--- config.mk ---
export PLATFORM = asap7
export DESIGN_NAME = uart_rx_os
export DESIGN_NICKNAME = d
export VERILOG_FILES = /design/src/rtl/uart_rx_os.sv
export SDC_FILE = /design/constraint.sdc
export NUM_CORES = 1
export LEC_CHECK = 0
export BUFFER_PORTS_ARGS = -buffer_cell BUFx2_ASAP7_75t_R
export CAP_MARGIN = 25
export CORE_MARGIN = 0.5
export CORE_UTILIZATION = 58
export CORNER = BC
export DETAILED_ROUTE_END_ITERATION = 12
export PLACE_DENSITY = 0.81
export SLEW_MARGIN = 20
export SYNTH_ARGS = -nofsm -noshare
export SYNTH_HDL_FRONTEND = slang
export SYNTH_SLANG_ARGS = --single-unit
--- constraint.sdc ---
# times in ps, capacitances in fF
create_clock -name clk -period 220 [get_ports clk]
set_input_delay 22 -clock clk [delete_from_list [all_inputs] [get_ports clk]]
set_output_delay 22 -clock clk [all_outputs]
set_load 3 [all_outputs]
--- src/rtl/uart_rx_os.sv ---
// Oversampling UART receiver: synchronises rx, finds start edges, majority-votes each bit
// around mid-bit, and hands completed frames to a one-entry valid/ready buffer with status flags.
module uart_rx_os #(
    parameter int unsigned DATA_BITS   = 8,
    parameter int unsigned PARITY      = 0,
    parameter int unsigned STOP_BITS   = 1,
    parameter int unsigned OVERSAMPLE  = 16,
    parameter int unsigned SYNC_STAGES = 2
) (
    input  logic                 clk,
    input  logic                 rst,
    input  logic                 os_tick,
    input  logic                 rx,
    output logic [DATA_BITS-1:0] m_data,
    output logic                 m_valid,
    input  logic                 m_ready,
    output logic                 parity_err,
    output logic                 frame_err,
    output logic                 break_det,
    output logic                 overrun,
    output logic                 busy
);

    localparam int unsigned     OsW      = $clog2(OVERSAMPLE);
    localparam logic [OsW-1:0]  OsLast   = OsW'(OVERSAMPLE - 1);
    localparam logic [OsW-1:0]  SmpA     = OsW'(OVERSAMPLE / 2 - 1);
    localparam logic [OsW-1:0]  SmpB     = OsW'(OVERSAMPLE / 2);
    localparam logic [OsW-1:0]  SmpC     = OsW'(OVERSAMPLE / 2 + 1);
    localparam logic [3:0]      DataLast = 4'(DATA_BITS - 1);
    localparam logic [3:0]      StopLast = 4'(STOP_BITS - 1);
    localparam logic            OddPar   = (PARITY == 1);

    typedef enum logic [2:0] {
        StIdle,
        StStart,
        StData,
        StParity,
        StStop
    } state_e;

    state_e                 state_q;
    logic [SYNC_STAGES-1:0] sync_q;
    logic                   rxs;
    logic                   rxs_prev_q;
    logic [OsW-1:0]         os_cnt_q;
    logic [3:0]             bit_cnt_q;
    logic                   smp_a_q;
    logic                   smp_b_q;
    logic [DATA_BITS-1:0]   shift_q;
    logic                   zero_q;
    logic                   par_err_q;

    logic                   decide;
    logic                   wrap;
    logic                   bit_val;
    logic                   stop_done;

    assign rxs     = sync_q[SYNC_STAGES-1];
    assign decide  = os_tick && (os_cnt_q == SmpC);
    assign wrap    = os_tick && (os_cnt_q == OsLast);
    // Third vote is the live sample taken on the deciding tick.
    assign bit_val = (smp_a_q & smp_b_q) | (smp_a_q & rxs) | (smp_b_q & rxs);
    // A low stop bit ends the frame at once; otherwise the last stop bit ends it.
    assign stop_done = (state_q == StStop) && decide && (!bit_val || (bit_cnt_q == StopLast));
    assign busy      = (state_q != StIdle);

    // rx synchroniser plus previous-value flop for start-edge detection; idles high.
    always_ff @(posedge clk or posedge rst) begin
        if (rst) begin
            sync_q     <= '1;
            rxs_prev_q <= 1'b1;
        end else begin
            sync_q     <= {sync_q[SYNC_STAGES-2:0], rx};
            rxs_prev_q <= rxs;
        end
    end

    // Frame FSM with oversample counter, bit sampling, data shift and parity/zero tracking.
    always_ff @(posedge clk or posedge rst) begin
        if (rst) begin
            state_q   <= StIdle;
            os_cnt_q  <= '0;
            bit_cnt_q <= '0;
            smp_a_q   <= 1'b0;
            smp_b_q   <= 1'b0;
            shift_q   <= '0;
            zero_q    <= 1'b1;
            par_err_q <= 1'b0;
        end else if (state_q == StIdle) begin
            // A break leaves rxs low, so no edge is seen until the line has returned high.
            if (rxs_prev_q && !rxs) begin
                state_q  <= StStart;
                os_cnt_q <= '0;
            end
        end else begin
            if (os_tick) begin
                os_cnt_q <= (os_cnt_q == OsLast) ? '0 : os_cnt_q + OsW'(1);
                if (os_cnt_q == SmpA) smp_a_q <= rxs;
                if (os_cnt_q == SmpB) smp_b_q <= rxs;
            end
            case (state_q)
                StStart: begin
                    if (decide && bit_val) begin
                        state_q <= StIdle;
                    end else if (wrap) begin
                        state_q   <= StData;
                        bit_cnt_q <= '0;
                        zero_q    <= 1'b1;
                        par_err_q <= 1'b0;
                    end
                end
                StData: begin
                    if (decide) begin
                        shift_q <= {bit_val, shift_q[DATA_BITS-1:1]};
                        zero_q  <= zero_q & ~bit_val;
                    end
                    if (wrap) begin
                        if (bit_cnt_q == DataLast) begin
                            bit_cnt_q <= '0;
                            state_q   <= (PARITY != 0) ? StParity : StStop;
                        end else begin
                            bit_cnt_q <= bit_cnt_q + 4'd1;
                        end
                    end
                end
                StParity: begin
                    if (decide) begin
                        par_err_q <= (^shift_q) ^ bit_val ^ OddPar;
                        zero_q    <= zero_q & ~bit_val;
                    end
                    if (wrap) begin
                        state_q <= StStop;
                    end
                end
                StStop: begin
                    if (stop_done) begin
                        state_q <= StIdle;
                    end else if (decide) begin
                        bit_cnt_q <= bit_cnt_q + 4'd1;
                    end
                end
                default: state_q <= StIdle;
            endcase
        end
    end

    // One-entry output buffer: load on completion if free or being drained, else flag overrun.
    always_ff @(posedge clk or posedge rst) begin
        if (rst) begin
            m_data     <= '0;
            m_valid    <= 1'b0;
            parity_err <= 1'b0;
            frame_err  <= 1'b0;
            break_det  <= 1'b0;
            overrun    <= 1'b0;
        end else begin
            overrun <= 1'b0;
            if (stop_done) begin
                if (!m_valid || m_ready) begin
                    m_data     <= shift_q;
                    m_valid    <= 1'b1;
                    parity_err <= par_err_q;
                    frame_err  <= ~bit_val;
                    break_det  <= ~bit_val & zero_q;
                end else begin
                    overrun <= 1'b1;
                end
            end else if (m_valid && m_ready) begin
                m_valid <= 1'b0;
            end
        end
    end

endmodule
# After elaboration in Yosys (flattened, before gate mapping)
# Cells that the tools add are included.
# op_classes
addsub	2
mul	0
div_mod_pow	0
order_cmp	0
eq_ne	23
n_shift	0
muxes	33
bitwise	9
n_reduce_logical	32
# ops
op	count
4-bit 2-to-1 mux	10
3-bit 2-to-1 mux	8
4-bit equality test (second input constant)	3
2-bit inequality test (second input constant)	6
3-bit case mux with 4 select lines	1
4-bit case mux with 3 select lines	1
1-bit 2-to-1 mux	11
5-bit AND reduction	2
3-bit inequality test (second input constant)	3
3-bit AND reduction	3
4-bit by 1-bit adder with 4-bit output (second input constant)	2
4-bit by 3-bit equality test with 1-bit output (second input constant)	2
2-bit nonzero test	4
8-bit parity	1
1-bit logical AND	7
7-bit AND reduction	1
3-bit by 2-bit equality test with 1-bit output (second input constant)	2
2-bit by 1-bit inequality test with 1-bit output (second input constant)	3
2-bit AND reduction	3
6-bit AND reduction	1
3-bit nonzero test	2
1-bit AND	4
4-bit zero test	1
4-bit inequality test (second input constant)	1
other kinds (11)	17
# word_totals
reg_bits	39
latch_bits	0
mem_bits_rw	0
romBits	0
output_inout_bits	14
elab_cells	115
n_memories	0

# Logic depth before layout (Yosys ltp)
# Gate-level depths: netlist (run 1).
# depth
ltp_word	9
mapped_depth	8
depth_no_buf	6

# Least setup slack after synthesis (run 1)
# OpenSTA, ideal clock, no wires.
# synth_path
path_kind	reg2reg
from	reg os_cnt_q[2]
to	reg bit_cnt_q[2]
t_arrival_ps	179.0
t_required_ps	204.9
path_slack_ps	25.9
path_stages_with_launch	6
n_path_buf	0
period_less_slack_ps	194.1
cell_sequence	DFFASRHQNx1 > INVx3 > OR5x2 > OA33x2 > OR3x1 > AOI21x1
# synth_via
elab_chain_cells	6
word_cells_on_any_way	13
classes_between	eq/ne: 7; reduce/logical: 6
# synth_lines
element	line	rtl
start, declared	45	logic [OsW-1:0] os_cnt_q;
start signal, assigned	97	os_cnt_q <= (os_cnt_q == OsLast) ? '0 : os_cnt_q + OsW'(1);
4-bit equality test	59	assign decide = os_tick && (os_cnt_q == SmpC);
1-bit logical AND	59	
1-bit logical AND (2 in series)	64	assign stop_done = (state_q == StStop) && decide && (!bit_val || (bit_cnt_q == StopLast));
2-bit inequality test (no line)	n/a	
7-bit AND reduction (no line) (*)	n/a	
end signal, assigned	122	bit_cnt_q <= bit_cnt_q + 4'd1;
end signal, assigned	139	bit_cnt_q <= bit_cnt_q + 4'd1;
end, declared	46	logic [3:0] bit_cnt_q;
# Mark *: on every way between the ends. The rest lies on a longest branch, timed or not.
# A chain may end at the register's enable or synchronous reset.

# Worst setup path in the final report (run 1)
# layout_path
from	reg os_cnt_q[1]
to	reg shift_q[6]
# layout_via
elab_chain_cells	3
# layout_lines
element	line	rtl
4-bit equality test	59	
1-bit logical AND	59	
3-bit AND reduction (no line)	n/a	
end signal, assigned	114	shift_q <= {bit_val, shift_q[DATA_BITS-1:1]};
end, declared	49	logic [DATA_BITS-1:0] shift_q;
# No other way between the ends.

==> run metrics, run 1 <==
slew margin rel. 64.7%; Vias/cell 6.09; Critical Path AT 231 ps; routability cong. 0.511; TNS Setup 0 ps; TritonCTS Sinks 39; total gr overflow 0; run status completed; vias in the first global route 1791; final WL 463 um; crit path time final 205 ps; clk slew on worst S/H paths 27 ps; pre-CTS setup slack 20.8 ps; Post-route DRC 0; share of cells above drive strength 1 34.8%; Die W 8.18 um; number of max-cap violations 0; 1st-iter DRT viols 20; Rows 26; f_max 4.89 GHz; sequential fraction of the synthesis area 49.4%; fin crit share 93.0%; actual transition at the worst max-transition pin 113 ps; static leakage 18.4 nW; Clock Latency Late Sink 40 ps; ant diodes 0; Max H-tree Level 2; IO Port Bufs 18; TritonCTS buffer count 5; WL/cell 1.44 um; TritonRoute pass-1 iters 2; final setup fails 0; startpoint type of the worst setup path register; synthesized area 29.9 um^2; top_reg_cell synth DFFASRHQNx1; GRT Total Usage 9.34%; syn_area_per_cell 0.148 um^2; Initial Util 59.8%; worst hold path type primary input to register; Pwr per Cell Area 19800 mW/mm^2; Detail Placement HPWL 354 um; Crit path required time 246 ps; Syn Inst Count 202; setup bufs post-CTS 0; Clock Tree Root BUFx2; WS Path Type register to register; remaining antenna violation count 0; first-pass GRT wire length 785 um; clk buf depth 2; Max Slew Vio Count 0; Synth cell types 36; post-route setup slack 15.3 ps; largest net degree at the start of global routing 19; endpoint class of the critical path register; IO Count 19; Worst VDD drop 4710 uV; Total Nets Final 274; area delta synth->final 17.5%; Worst Clk Skew 3.66 ps; CTS tree built; Final Hold Fails 0; Core ar. 50.0 um^2; RSZ-0062 raised after global routing no; DIE AREA 67.0 um^2; Die Ht 8.18 um; #FFs+latches synth 39; Ys Warns 1; Critical Path Fanout Max 8; async set or reset register ratio after synthesis 100%; vias post-DR 1961
[final timing paths]
path                             startpoint    endpoint  slack (ps)  depth (start not counted)
max in group asynchronous               rst   m_data[5]         155                          3
worst min register to register    sync_q[0]   sync_q[1]          33                          1
worst max-delay path            os_cnt_q[1]  shift_q[6]          15                          5
min in group asynchronous               rst     smp_b_q           3                          2
worst min-delay path                     rx   sync_q[0]           3                          3
worst max register to register  os_cnt_q[1]  shift_q[6]          15                          5
[stage by stage]
stage	hold WS, ps	area (um^2)	utilization (%)	total power (W)	std cells
final	2.72	35.2	70.3	0.000697	322
after global routing	0.740	35.2	70.3	0.000719	322
after floorplan	12.0	31.6	-	0.000536	240
after CTS	1.08	35.2	70.3	0.000696	322
after global placement	23.1	34.4	68.8	0.000566	312
after detailed placement	23.1	34.4	68.8	0.000568	312
[state kept, by name (all words and copies together) (netlist names), 2 cells and up]
register / cells
sync_q: 2
os_cnt_q: 4
bit_cnt_q: 4
m_data: 8
shift_q: 8
state_q: 3
[logic make-up (layout without fill, tap and decap cells)]
group,Yosys count,after routing,share of synthesized area [%]
AOI/OAI and AO/OA,48,48,17.6
xor gates and xnor gates,10,10,5.36
adders and majority gates,1,1,0.438
buffers and inverters,40,70,7.79
DFF,39,39,49.4
other,1,39,0.146
and+or+nand+nor,63,63,19.3
[repair_timing]
item | 4_1_cts | 5_1_grt
hold buffers | 2 | 0
gates resized for setup | 0 | 0
endpoints found under the hold margin | 1 | 0
[cell usage after synthesis (all sizes together) (2+ instances only)]
master / n / area share [%]
INV: 33 / 5.2
NOR2: 5 / 1.5
AND4: 2 / 0.68
OR2: 3 / 0.88
AND5: 2 / 0.78
AOI21: 11 / 4.3
AO21: 11 / 3.4
OR4: 6 / 2.1
OR3: 8 / 2.3
OA21: 16 / 5.5
XNOR2: 8 / 4.3
AND3: 7 / 2.0
AND2: 14 / 4.1
OAI21: 4 / 1.6
OR5: 2 / 0.83
DFFASRHQN: 39 / 49
XOR2: 2 / 1.1
BUF: 7 / 2.6
NAND2: 14 / 4.1
[layout make-up]
type / count / area (um^2)
Sequential cell: 39 / 14.8
Clock inverter: 2 / 0.146
Tie cell: 39 / 1.71
Clock buffer: 6 / 0.437
Timing Repair Buffer: 29 / 2.25
Fill cell: 278 / 14.9
Inverter: 33 / 1.56
Multi-Input combinational cell: 122 / 12.8
Tap cell: 52 / 1.52
[report_power, final]
group          internal [W]  total [W]  switching [W]
clock             0.0000416   0.000132      0.0000900
sequential         0.000247   0.000295      0.0000475
combinational      0.000131   0.000270       0.000139
[critical path, cell delays in order, from the launching register on]
cell and delay (ps):
DFFASRHQNx1 58, INVx1 12, OR5x2 47, OR4x2 43
AND2x2 20, AOI21x1 8
[cell usage in the layout (no fill, tap or decap), drive strengths merged]
cell type and count:
OR3 8, AOI211 1, OAI21 4, AO22 1, AND4 2, DFFASRHQN 39, XOR2 2, OAI22 1
MAJ 1, OA33 1, TIEHI 39, AOI21 11, OA211 1, AO21 11, AND5 2, INV 35
OA21 16, NAND2 14, NOR2 5, XNOR2 8, OR4 6, BUF 35, OR2 3, AND2 14
AO33 1, OR5 2, AND3 7
[per-layer routing]
layer	GRT usage (%)	vias up	routed length, um
M7	0	-	0
M6	0	0	0
M5	2.93	0	11
M4	2.55	15	34
M3	19.2	98	239
M2	21.2	1087	177
M1	-	761	-
No activity file was read; power rests on OpenSTA's default activity.
==> inputs of run 2 (changes only) <==
==> constraint.sdc (replaced) <==
# times in ps, capacitances in fF
create_clock -name clk -period 220 [get_ports clk]
set_input_delay 44 -clock clk [delete_from_list [all_inputs] [get_ports clk]]
set_output_delay 44 -clock clk [all_outputs]
set_load 3 [all_outputs]
==> run metrics, run 2 (synthesis gave the netlist of run 1 again) <==
run status completed; multi-input logic area 12.8 um^2 (unchanged); vias in the first global route 1818 (+1.5%); crit path time final 211 ps (+6.64 ps); actual transition at the worst max-transition pin 66.2 ps (-46.7 ps); Rows 26 (unchanged); area delta synth->final 18.1%; power share of the combinational group 37.4% (-1.4 points); commonest cells after routing, fill and taps aside DFFASRHQNx1, TIEHIx1, INVx1; Crit path required time 176 ps (-70 ps); share of cells above drive strength 1 34.8% (unchanged); routability cong. 0.511 (about the same); first-pass GRT wire length 756 um (-3.7%); vias post-DR 1967 (+0.31%); Die W 8.18 um (unchanged); Detail Placement HPWL 348 um (-1.7%); ant diodes 0 (unchanged); slew margin rel. 79.3% (+15 points); IO Count 19 (unchanged); static leakage 18.7 nW (+1.7%); Worst Clk Skew 4.30 ps (+0.648 ps); remaining antenna violation count 0 (unchanged); IO Port Bufs 18 (unchanged); number of max-cap violations 0 (unchanged); TritonCTS buffer count 5 (unchanged); startpoint type of the worst setup path register; Clock Latency Late Sink 40 ps (about the same); TritonCTS Sinks 39 (unchanged); WL/cell 1.39 um (-3.0%); switching power 0.000278 W (+0.38%); total gr overflow 0 (unchanged); worst hold path type primary input to asynchronous set/reset pin; CTS tree built; Resize count post-CTS 0 (unchanged); largest net degree at the start of global routing 21 (+2); Placed Area 34.5 um^2 (+0.25%); Clock Tree Root BUFx2; final WL 449 um (-3.0%); Seq. cell area 14.8 um^2 (unchanged); Max Slew Vio Count 0 (unchanged); total of fill cells in the finished design 292 (+5.0%); total power 0.000728 W (+4.6%); Initial Util 59.8% (unchanged); RSZ-0062 raised after global routing no; final setup fails 0 (unchanged); switching share of power 38.1% (-1.6 points); Pwr per Cell Area 20600 mW/mm^2 (+4.0%); GRT Total Usage 8.98% (-0.36 points); Seq pwr share 40.6% (-1.7 points); Core ar. 50.0 um^2 (unchanged); design area 35.4 um^2 (+0.54%); 1st-iter DRT viols 43 (+110%); endpoint class of the critical path primary output; Post-route DRC 0 (unchanged); TNS Setup 0 ps (unchanged); Regs by FF count m_data x8, shift_q x8; fin crit share 96.0% (+3.0 points); clk slew on worst S/H paths 27 ps (about the same); f_max 4.73 GHz (-3.1%); Final Hold Fails 0 (unchanged); Critical Path Fanout Max 9 (+1); Non-Filler Instances 322 (unchanged); Max H-tree Level 2 (unchanged); Die Ht 8.18 um (unchanged); WS Path Type register to primary output; clk buf depth 2 (unchanged); setup bufs post-CTS 0 (unchanged); Critical Path AT 167 ps (-64 ps); Internal 0.000451 W (+7.3%); TritonRoute pass-1 iters 2 (unchanged); Total Nets Final 274 (unchanged); Worst VDD drop 4760 uV (+1.2%); # hold bufs at CTS 0 (-2); DIE AREA 67.0 um^2 (unchanged); placed insts 313 (+0.32%); Vias/cell 6.11 (+0.31%); Clock Power Share 22.0% (+3.1 points)
-- run 2: cell count changes in the layout (fill, tap and decap cells not counted), sizes merged --
cell | before | now
INV | 35 | 34
BUF | 35 | 36
-- run 2: area by class of cell --
type | count | share of cell area (%)
clock inverters | 1 | 0.247
multi-input cells | 122 | 36.1
clock buffers | 7 | 1.90
flip-flops and latches | 39 | 41.8
tie cells | 39 | 4.82
repair buffers | 29 | 6.39
well taps | 52 | 4.29
inverters | 33 | 4.41
-- run 2: critical path: stages, from the launching register on --
cell	delay, ps
DFFASRHQNx1	66
AND3x1	34
INVx5	8
BUFx2	18
-- run 2: power by group through the flow --
stage                     combinational (W)  sequential [W]  clock (W)
after CTS                          0.000272        0.000295   0.000161
final                              0.000273        0.000296   0.000160
after global placement             0.000268        0.000302          0
after floorplan                    0.000250        0.000286          0
after detailed placement           0.000271        0.000302          0
after global routing               0.000285        0.000298   0.000167
-- run 2: routing by layer --
layer | up-vias | routed length, um | global-route usage [%]
M7 | - | 0 | 0
M6 | 0 | 0 | 0
M5 | 0 | 9 | 2.80
M4 | 15 | 41 | 2.86
M3 | 106 | 234 | 18.1
M2 | 1085 | 163 | 20.4
M1 | 761 | - | -
-- run 2: worst paths after layout --
path,depth (start not counted),slack (ps),from,to
max in group asynchronous,3,149,rst,sync_q[1]
worst min-delay path,2,11,rst,shift_q[5]
worst max register to register,5,15,os_cnt_q[2],m_data[3]
worst max-delay path,3,9,state_q[1],busy
worst min register to register,1,32,sync_q[0],sync_q[1]
min in group clk,2,11,rx,sync_q[0]
-- run 2: through the flow --
stage,hold WS [ps],util (%),worst slack [ps]
after floorplan,30.8,-,25.9
after global placement,31.4,69.0,15.2
after detailed placement,32.1,69.0,13.1
after CTS,0.141,70.5,8.26
after global routing,9.82,70.7,2.64
final,11.1,70.7,8.71
==> inputs of run 3 (changes only) <==
--- a/config.mk
+++ b/config.mk
@@ -12,6 +12,7 @@
 export CORNER = BC
 export DETAILED_ROUTE_END_ITERATION = 12
 export PLACE_DENSITY = 0.81
+export REMOVE_ABC_BUFFERS = 1
 export SLEW_MARGIN = 20
 export SYNTH_ARGS = -nofsm -noshare
 export SYNTH_HDL_FRONTEND = slang
==> run metrics, run 3 (synthesis gave the netlist of run 1 again) <==
Crit path required time 176 ps (about the same); hold_sp rx; crit path time final 209 ps (-2.12 ps); TritonCTS Sinks 39 (unchanged); TritonCTS buffer count 5 (unchanged); slew margin rel. 77.4% (-1.9 points); final hold slack 12.6 ps (+1.49 ps); largest net degree at the start of global routing 20 (-4.8%); WL/cell 1.37 um (-2.1%); reg2reg setup slack 14 ps (-2 ps); Hold Path Depth 2; CTS tree built; remaining antenna violation count 0 (unchanged); Placed Area 34.4 um^2 (-0.51%); total of fill cells in the finished design 268 (-8.2%); Worst VDD drop 4900 uV (+3.0%); area delta synth->final 18.6%; actual transition at the worst max-transition pin 72.4 ps (+6.18 ps); GRT Total Usage 8.89% (-0.088 points); design area 35.5 um^2 (+0.41%); clk slew on worst S/H paths 27 ps (about the same); Clock Tree Root BUFx2; IO Count 19 (unchanged); clk buf depth 2 (unchanged); Resize count post-CTS 0 (unchanged); first-pass GRT wire length 759 um (+0.40%); Clock Latency Late Sink 39 ps (about the same); static leakage 19.1 nW (+2.0%); Initial Util 59.8% (unchanged); RSZ-0062 raised after global routing no; pre-CTS setup slack 13.4 ps (+0.303 ps); total power 0.000739 W (+1.5%); Core ar. 50.0 um^2 (unchanged); Min-Delay Endpoint sync_q[0]; Rows 26 (unchanged); Vias/cell 6.15 (+0.65%); Worst Clk Skew 2.92 ps (-1.39 ps); commonest cells after routing, fill and taps aside DFFASRHQNx1, TIEHIx1, INVx1; routability cong. 0.527 (+3.2%); worst r2r src os_cnt_q[0]; Seq. cell area 14.8 um^2 (unchanged); endpoint class of the critical path primary output; worst reg2reg endpoint m_data[4]; Critical Path AT 165 ps (-2 ps); run status completed; DIE AREA 67.0 um^2 (unchanged); Detail Placement HPWL 327 um (-5.9%); Max H-tree Level 2 (unchanged); Total Nets Final 275 (+0.36%); number of max-cap violations 0 (unchanged); Die W 8.18 um (unchanged); share of cells above drive strength 1 35.1% (+0.24 points); final setup fails 0 (unchanged); Die Ht 8.18 um (unchanged); WS Path Type register to primary output; R2R depth 5 (unchanged); post-route setup slack 10.8 ps (+2.12 ps); IO Port Bufs 18 (unchanged); vias in the first global route 1745 (-4.0%); TritonRoute pass-1 iters 2 (unchanged); ant diodes 0 (unchanged); final WL 441 um (-1.8%); total gr overflow 0 (unchanged); multi-input logic area 12.8 um^2 (unchanged); Max Slew Vio Count 0 (unchanged); fin crit share 95.1% (-0.96 points); Final Hold Fails 0 (unchanged); 1st-iter DRT viols 40 (-7.0%); TNS Setup 0 ps (unchanged); Pwr per Cell Area 20800 mW/mm^2 (+1.0%); Critical Path Fanout Max 8 (-1); f_max 4.78 GHz (+1.0%); vias post-DR 1986 (+0.97%); worst hold path type primary input to register; Regs by FF count m_data x8, shift_q x8; startpoint type of the worst setup path register; Post-route DRC 0 (unchanged)
[run 3: what timing repair did]
action	4_1_cts	5_1_grt
hold buffers	0	1
setup endpoints to repair	0	1
hold endpoints to repair	0	1
setup buffers	0	3
[run 3: critical path, cell delays in order, from the launching register on]
cell,delay [ps]
DFFASRHQNx1,63
AND3x1,36
INVx5,8
BUFx2,18
[run 3: how the worst max path moves through the flow]
stage,slack [ps],end,cells past startpoint,startpoint
after global placement,15,shift_q[4],6,os_tick
after detailed placement,13,shift_q[7],6,os_tick
after CTS,2,busy,3,state_q[1]
after floorplan,4,break_det,5,os_cnt_q[0]
final,11,busy,3,state_q[0]
after global routing,6,busy,3,state_q[0]
[run 3: area by class of cell]
cell class | instances | share of cell area [%]
well taps | 52 | 4.27
repair buffers | 30 | 6.78
tie cells | 39 | 4.80
flip-flops and latches | 39 | 41.6
multi-input cells | 122 | 36.0
clock buffers | 7 | 1.89
clock inverters | 1 | 0.246
inverters | 33 | 4.39
[run 3: where the power goes]
group	total (W)	switching [W]	internal [W]
combinational	0.000286	0.000144	0.000142
clock	0.000160	0.0000899	0.0000702
sequential	0.000293	0.0000459	0.000247
total	0.000739	0.000280	0.000459
[run 3: per-stage QoR]
step	utilization (%)	std cells
after global placement	68.6	311
after global routing	70.9	323
after CTS	70.2	319
final	70.9	323
after detailed placement	68.6	311
after floorplan	-	233
[run 3: routing by layer]
metal | vias to the layer above | wire length (um) | share of wire [%] | GRT usage [%]
M1 | 763 | - | - | -
M2 | 1098 | 164 | 37 | 22.0
M3 | 105 | 228 | 52 | 17.0
M4 | 20 | 39 | 8.8 | 2.49
M5 | 0 | 8 | 1.8 | 2.41
M6 | 0 | 0 | 0 | 0
M7 | - | 0 | 0 | 0
